--- src/rtl/score_scan_display.sv ---
// Saturating BCD score accumulator driven by collision edges, plus a multiplexed seven-segment scanner.
// Optional build macro SCORE_LEADING_ZERO_BLANK_EN blanks leading zero digits above digit 0.
module score_scan_display #(
  parameter int DIGITS      = 4,
  parameter int REFRESH_DIV = 100000
) (
  input  logic                  clk,
  input  logic                  rst,
  input  logic                  collision,
  input  logic [3:0]            points,
  input  logic                  clear,
  output logic [4*DIGITS-1:0]   score_bcd,
  output logic                  overflow,
  output logic [6:0]            seven_seg_display,
  output logic [DIGITS-1:0]     an
);

  localparam int DW = (REFRESH_DIV > 1) ? $clog2(REFRESH_DIV) : 1;
  localparam int IW = $clog2(DIGITS);
  localparam logic [4*DIGITS-1:0] ALL_NINES = {DIGITS{4'h9}};

  logic                coll_q;
  logic [4*DIGITS-1:0] score_q, score_d;
  logic                ovf_q, ovf_d;
  logic [DW-1:0]       div_q, div_d;
  logic [IW-1:0]       idx_q, idx_d;
  logic [DIGITS-1:0]   an_q, an_d;
  logic [6:0]          seg_q, seg_d;
  logic                evt, tick;
  logic [3:0]          pts;
  logic [DIGITS:0]     carry;
  logic [4*DIGITS-1:0] sum;
  logic [6:0]          digit_seg [DIGITS];

  function automatic logic [6:0] bcd_to_seg(input logic [3:0] d);
    case (d)
      4'd0:    bcd_to_seg = 7'b1000000;
      4'd1:    bcd_to_seg = 7'b1111001;
      4'd2:    bcd_to_seg = 7'b0100100;
      4'd3:    bcd_to_seg = 7'b0110000;
      4'd4:    bcd_to_seg = 7'b0011001;
      4'd5:    bcd_to_seg = 7'b0010010;
      4'd6:    bcd_to_seg = 7'b0000010;
      4'd7:    bcd_to_seg = 7'b1111000;
      4'd8:    bcd_to_seg = 7'b0000000;
      4'd9:    bcd_to_seg = 7'b0010000;
      default: bcd_to_seg = 7'b1111111;
    endcase
  endfunction

  // coll_q resets high so a level already high at reset release is not an edge
  assign evt      = collision & ~coll_q;
  assign pts      = (points > 4'd9) ? 4'd9 : points;
  assign carry[0] = 1'b0;
  assign tick     = (div_q == DW'(REFRESH_DIV - 1));

  genvar gi;
  generate
    for (gi = 0; gi < DIGITS; gi++) begin : g_digit
      logic [4:0] raw;
      assign raw = {1'b0, score_q[4*gi +: 4]} + {1'b0, (gi == 0) ? pts : 4'd0} + {4'd0, carry[gi]};
      assign carry[gi+1]    = (raw > 5'd9);
      assign sum[4*gi +: 4] = carry[gi+1] ? 4'(raw - 5'd10) : raw[3:0];
`ifdef SCORE_LEADING_ZERO_BLANK_EN
      if (gi == 0) begin : g_lsd
        assign digit_seg[gi] = bcd_to_seg(score_q[3:0]);
      end else begin : g_msd
        assign digit_seg[gi] = (score_q[4*DIGITS-1:4*gi] == '0) ? 7'b1111111
                                                               : bcd_to_seg(score_q[4*gi +: 4]);
      end
`else
      assign digit_seg[gi] = bcd_to_seg(score_q[4*gi +: 4]);
`endif
    end
  endgenerate

  always_comb begin
    score_d = score_q;
    ovf_d   = ovf_q;
    if (clear) begin
      score_d = '0;
      ovf_d   = 1'b0;
    end else if (evt) begin
      if (carry[DIGITS]) begin
        score_d = ALL_NINES;
        ovf_d   = 1'b1;
      end else begin
        score_d = sum;
      end
    end

    div_d = tick ? '0 : div_q + DW'(1);
    idx_d = idx_q;
    an_d  = an_q;
    seg_d = seg_q;
    // Segments latch the pre-update score of the newly selected digit
    if (tick) begin
      idx_d = (idx_q == IW'(DIGITS - 1)) ? '0 : idx_q + IW'(1);
      an_d  = ~(DIGITS'(1) << idx_d);
      seg_d = digit_seg[idx_d];
    end
  end

  always_ff @(posedge clk) begin
    if (rst) begin
      coll_q  <= 1'b1;
      score_q <= '0;
      ovf_q   <= 1'b0;
      div_q   <= '0;
      idx_q   <= IW'(DIGITS - 1);
      an_q    <= '1;
      seg_q   <= 7'b1111111;
    end else begin
      coll_q  <= collision;
      score_q <= score_d;
      ovf_q   <= ovf_d;
      div_q   <= div_d;
      idx_q   <= idx_d;
      an_q    <= an_d;
      seg_q   <= seg_d;
    end
  end

  assign score_bcd         = score_q;
  assign overflow          = ovf_q;
  assign seven_seg_display = seg_q;
  assign an                = an_q;

endmodule

--- config.mk ---
export PLATFORM = ihp-sg13g2
export DESIGN_NAME = score_scan_display
export DESIGN_NICKNAME = d
export VERILOG_FILES = /design/src/rtl/score_scan_display.sv
export SDC_FILE = /design/constraint.sdc
export NUM_CORES = 1
export LEC_CHECK = 0
export BUFFER_PORTS_ARGS = -buffer_cell sg13g2_buf_2
export CAP_MARGIN = 20
export CORE_ASPECT_RATIO = 2
export CORE_MARGIN = 20
export CORE_UTILIZATION = 39
export CTS_CLUSTER_SIZE = 5
export DETAILED_ROUTE_END_ITERATION = 10
export PLACE_DENSITY_LB_ADDON = 0.1
export SLEW_MARGIN = 20
export SYNTH_ARGS = -nofsm -noshare
export SYNTH_HDL_FRONTEND = slang
export SYNTH_SLANG_ARGS = --single-unit
--- constraint.sdc ---
create_clock -name clk -period 2.6 [get_ports clk]
set_input_delay 0.78 -clock clk [delete_from_list [all_inputs] [get_ports clk]]
set_output_delay 0.78 -clock clk [all_outputs]
set_load 0.02 [all_outputs]
==> flow_summary.ini, run 1 <==
[global_route]
grt_pass1_wl_mm = 27.6
antenna_found_initial = 0
grt-ovfl-total = 0
groute.usage.overall = 0.0699
grt_pass1_vias = 4038
grt_start_max_net_pins = 17

[clock_tree]
clk_pin_slew_worst_paths_ps = 30
cts_buffers = 17
clockRootBuffer = buf_8
cts_hold_buf = 0
clock-sinks = 76
clk_latency_ps = 300
htreeDepth = 4
cts_resized = 0
clock_path_buffers = 2
cts_tree = built
cts_setup_buffers = 0

[setup_path]
r2r_slack_ps = 540
cp-endpoint = digit_seg[24]
worstPathMaxFanout = 7
worstReg2RegStart = score_bcd[3]
rr_endpoint = digit_seg[17]
startpoint_type = input port
cp.required_ps = 2770
ff2ff_path_depth = 13
crit_start = points[1]
endpoint_kind = flip-flop
path_class = in2reg
worstPathArrival_ps = 2540

[timing]
finalHoldViolCount = 0
slew_headroom = 0.826
setup_viol_count_final = 0
fmax_mhz = 422
drv_slew = 0
finalSetupTns_ps = 0
fin_crit_sh = 0.911
rsz0062_at_grt = no
holdWs_ps = 287
drv_fanout = 1
worst_pin_slew_ps = 436
skew_ps = 15.8
period_minus_slack_ps = 2370

[synthesis]
synth.top_cells.by_count = dfrbpq_1 (76), o21ai_1 (52), nor2_1 (47), a21oi_1 (36)
synth_top_area_cell = dfrbpq_1
syn_avg_cell_area_um2 = 15.5
ys_top_cells_by_area = dfrbpq_1 (44%), o21ai_1 (5.6%), nor2_1 (4.0%)
synth_ff_type = dfrbpq_1
yosysUniqueCellTypes = 36
yosys_warnings = 1
yosysMostFrequentCell = dfrbpq_1
ys_seq_area_frac = 0.440
synthesis.area_um2 = 8470
ys_ff_latch = 76
netlist.area_leader.share = 0.440
syn_inst = 546

[placed_design]
place_congestion = 0.490
place.port_buffers = 35
hpwl_mm = 14.5

[hold_path]
hold_path.class = reg2reg
min_path_cells = 2

[final_layout]
areaGrowthSynthToFinish_pct = 23.2
drive_gt1_frac = 0.113
final_core_util = 0.493
fin_nets = 734
num_antenna_cells = 0

[detailed_routing]
ant_nets = 0
drc = 0
drtIter0Drc = 281
firstDrtPassIters = 4
drt-metal2-wl_mm = 10.9
drt_wl_total_mm = 17.9
num_vias = 4292
wl_metal3_mm = 6.02
wl_per_cell_um = 24.5
metal4_length_um = 919
vias_per_cell = 5.90
highest_layer = Metal5

[pwr]
p_leak_nw = 721
p_sw_uw = 478
powerDensity_nw_per_um2 = 288
clkPwrFrac = 0.443
swShare = 0.159
p_int_mw = 2.52
ir_drop_mv = 3.32
pwr-share-comb = 0.037
seqPwrFrac = 0.521

[run_status]
failed_checks = max-fanout violations
outcome = complete, but fails checks

[floorplan]
start_util = 0.400
nWellTaps = 0
die_area_um2 = 35800
die_w_um = 144
ios = 36
num_rows = 54
die_h_um = 248
core_area_um2 = 21200

[run]
cap_viol_max_count = 0
## registers in the layout (all words and copies together), names as in the netlist
signal and count:
div_q 17, coll_q 1, score_bcd 16, idx_q 2, seven_seg_display 7, digit_seg 28
an 4, overflow 1
## worst max-delay path, cell delays in order
cell     delay (ps)
buf_2            90
nor2b_1         160
a22oi_1         120
buf_1           130
a21oi_2         160
a21oi_1         100
a21o_1          190
a21o_1          190
buf_2           110
a21oi_2          90
buf_1           140
nand2_1          90
a21oi_1         100
or2_1            90
## stage by stage
step           cells  setup WS (ps)  instance area (um2)  total power [mW]
4_1_cts          728            252                10400              3.03
6_report         728            232                10400              3.00
3_3_place_gp     707          -63.3                 9660              1.68
5_1_grt          728           76.1                10400              3.09
3_5_place_dp     707          -60.5                 9660              1.68
2_1_floorplan    621            190                 9010              1.66
## power by group through the flow
stage	Sequential, mW	Combinational [mW]	Clock (mW)
after CTS	1.56	0.108	1.36
final	1.56	0.110	1.33
after global placement	1.57	0.107	0
after global routing	1.56	0.122	1.41
after floorplan	1.57	0.0816	0
after detailed placement	1.58	0.107	0
## cells by family (layout without fill, tap and decap cells)
logic type             count (synthesis)  count (layout)  synth area share
flip-flops                            76              76             0.440
AND/OR/NAND/NOR                      218             218             0.231
multiplexers                          19              19            0.0572
other                                  1              76          0.000857
buffers and inverters                 83             190            0.0802
AO/OA/AOI/OAI                        125             125             0.150
XOR/XNOR                              24              24            0.0412
## cells in the final DEF (no fill, tap or decap), types with 5 or more instances in the layout
cell	instances
tiehi	76
nor2_1	47
mux4_1	7
nand3_1	23
and2_1	12
o21ai_1	52
nor2b_1	11
inv_1	35
nand4_1	13
a21oi_2	5
a21oi_1	36
nand3b_1	6
nor3_1	11
a221oi_1	8
buf_1	84
a22oi_1	11
xnor2_1	14
buf_2	45
nand2b_1	19
mux2_1	12
buf_16	16
dfrbpq_1	76
a21o_1	13
or2_1	20
and3_1	7
nand2_1	34
xor2_1	10
## layer usage
layer   global-route usage  up-vias
Metal4             0.00221        2
Metal2               0.215     1936
Metal1                   -     2216
Metal3              0.0808      138
Metal5                   0        -
## worst min-delay path by stage
stage	endpoint	from	slack, ps
2_1_floorplan	div_q[0]	div_q[0]	280
3_3_place_gp	overflow	overflow	280
4_1_cts	overflow	overflow	290
3_5_place_dp	overflow	overflow	280
5_1_grt	overflow	overflow	310
6_report	overflow	overflow	290
## final cells by class
class / instances / area, um2
Fill cell: 1272 / 10700
Sequential cell: 76 / 3720
Clock inverter: 4 / 21.8
Timing Repair Buffer: 136 / 1150
Clock buffer: 17 / 749
Inverter: 33 / 183
Tie cell: 76 / 552
Multi-Input combinational cell: 386 / 4060
(Power assumes the default switching activity.)
==> inputs of run 2 (changes only) <==
--- a/config.mk
+++ b/config.mk
@@ -12,7 +12,7 @@
 export CORE_UTILIZATION = 39
 export CTS_CLUSTER_SIZE = 5
 export DETAILED_ROUTE_END_ITERATION = 10
-export PLACE_DENSITY_LB_ADDON = 0.1
+export PLACE_DENSITY_LB_ADDON = 0.08
 export SLEW_MARGIN = 20
 export SYNTH_ARGS = -nofsm -noshare
 export SYNTH_HDL_FRONTEND = slang
==> constraint.sdc (replaced) <==
create_clock -name clk -period 3 [get_ports clk]
set_input_delay 0.9 -clock clk [delete_from_list [all_inputs] [get_ports clk]]
set_output_delay 0.9 -clock clk [all_outputs]
set_load 0.02 [all_outputs]
==> run 2 against run 1 <==
  * The flow still finishes with violations (max-fanout violations)
  * Flip-flop and latch count unchanged
  * Cell count down 6.7%
  * Sequential share of layout area up 1.5 points
  * Via count down 4.0%
  * Critical path depth down 1
  * Clock skew down 6.6 ps
  * First-iteration DRC count down 16%
  * Worst setup slack better by 130 ps
  * Wire length down 5.6%
  * Register-to-register slack better by 30 ps
  * Design area down 4.1%
  * Combinational power down 21%
  * Largest cell class unchanged
  * Highest routed layer is now Metal4
==> flow_summary.ini, run 2 (synthesized netlist as in run 1, its figures left out) <==
[placed_design]
hpwl_mm = 13.6
pre_cts_slack_ps = 99.6
place_congestion = 0.494
place.port_buffers = 35

[pwr]
powerDensity_nw_per_um2 = 258
pwr-share-comb = 0.034
clkPwrFrac = 0.442
swShare = 0.156
p_sw_uw = 402
p_leak_nw = 740
p_int_mw = 2.18
seqPwrFrac = 0.524
ir_drop_mv = 3.13

[timing]
holdWs_ps = 281
fin_crit_sh = 0.878
setup_viol_count_final = 0
worst_pin_slew_ps = 421
period_minus_slack_ps = 2630
rsz0062_at_grt = no
fin_ws_ps = 366
drv_slew = 0
drv_fanout = 1
finalSetupTns_ps = 0
slew_headroom = 0.832
finalHoldViolCount = 0
skew_ps = 9.21
fmax_mhz = 380

[run_status]
outcome = complete, but fails checks
failed_checks = max-fanout violations

[detailed_routing]
drtIter0Drc = 236
drt_wl_total_mm = 16.8
firstDrtPassIters = 4
drc = 0
num_vias = 4119
highest_layer = Metal4
drt-metal2-wl_mm = 9.79
vias_per_cell = 6.07
ant_nets = 0
wl_metal3_mm = 5.91
wl_per_cell_um = 24.8
metal4_length_mm = 1.14

[clock_tree]
htreeDepth = 4
clk_latency_ps = 290
cts_tree = built
clock_path_buffers = 2
clockRootBuffer = buf_8
clk_pin_slew_worst_paths_ps = 30
clock-sinks = 76
cts_buffers = 17
cts_hold_buf = 0
cts_resized = 0
cts_setup_buffers = 0

[final_layout]
drive_gt1_frac = 0.102
fin_nets = 685
seq_area_um2 = 3720
fillers = 1302
final_core_util = 0.473
final_cell_mix = dfrbpq_1 (76), tiehi (76), o21ai_1 (52)
num_antenna_cells = 0
multi_input_area_um2 = 4060
areaGrowthSynthToFinish_pct = 18.2
largest_reg_flops = 28

[setup_path]
endpoint_kind = flip-flop
startpoint_type = input port
path_class = in2reg
worstPathArrival_ps = 2790
worstPathMaxFanout = 8
r2r_slack_ps = 570
cp.required_ps = 3150

[global_route]
groute.usage.overall = 0.0665
antenna_found_initial = 0
grt_pass1_vias = 3953
grt_pass1_wl_mm = 26.3
grt_start_max_net_pins = 17
grt-ovfl-total = 0

[floorplan]
die_w_um = 144
core_area_um2 = 21200
start_util = 0.400
ios = 36
nWellTaps = 0
num_rows = 54
die_h_um = 248
die_area_um2 = 35800

[hold_path]
hold_path.class = reg2reg

[run]
cap_viol_max_count = 0
-- run 2: metal layers --
layer   vias up  global-route usage
Metal2     1828               0.194
Metal4        0             0.00624
Metal3      173              0.0814
Metal5        -                   0
Metal1     2118                   -
-- run 2: power by group through the flow --
stage	Combinational, mW	Clock [mW]	Sequential (mW)
global placement	0.0848	0	1.37
floorplan	0.0708	0	1.36
detailed placement	0.0854	0	1.37
global route	0.0972	1.21	1.35
CTS	0.0857	1.17	1.35
finish	0.0872	1.14	1.35
-- run 2: worst paths after layout --
check,start,end,cells after the start
worst max-delay path,points[3],digit_seg[15],13
worst min-delay path,overflow,overflow,2
worst max register to register,score_bcd[1],digit_seg[15],13
worst min register to register,overflow,overflow,2
-- run 2: through the flow --
| stage | cells | total power, mW | instance area (um2) |
|---|---|---|---|
| finish | 679 | 2.58 | 10000 |
| CTS | 679 | 2.61 | 10000 |
| global route | 679 | 2.66 | 10000 |
| global placement | 658 | 1.45 | 9240 |
| floorplan | 621 | 1.43 | 9010 |
| detailed placement | 658 | 1.45 | 9240 |
-- run 2: critical path, stage by stage --
cell      delay [ps]
buf_2             90
nand3b_1         200
o21ai_1           80
o21ai_1          120
a221oi_1         230
buf_1            160
buf_1            170
and3_1           150
a22oi_1           60
a221oi_1         280
buf_2            190
o21ai_1           80
o21ai_1           70
-- run 2: layout make-up --
cell class / count / share of cell area
repair buffers: 87 / 0.0722
multi-input cells: 386 / 0.405
tie cells: 76 / 0.0551
flip-flops and latches: 76 / 0.372
clock inverters: 4 / 0.00218
clock buffers: 17 / 0.0749
inverters: 33 / 0.0183
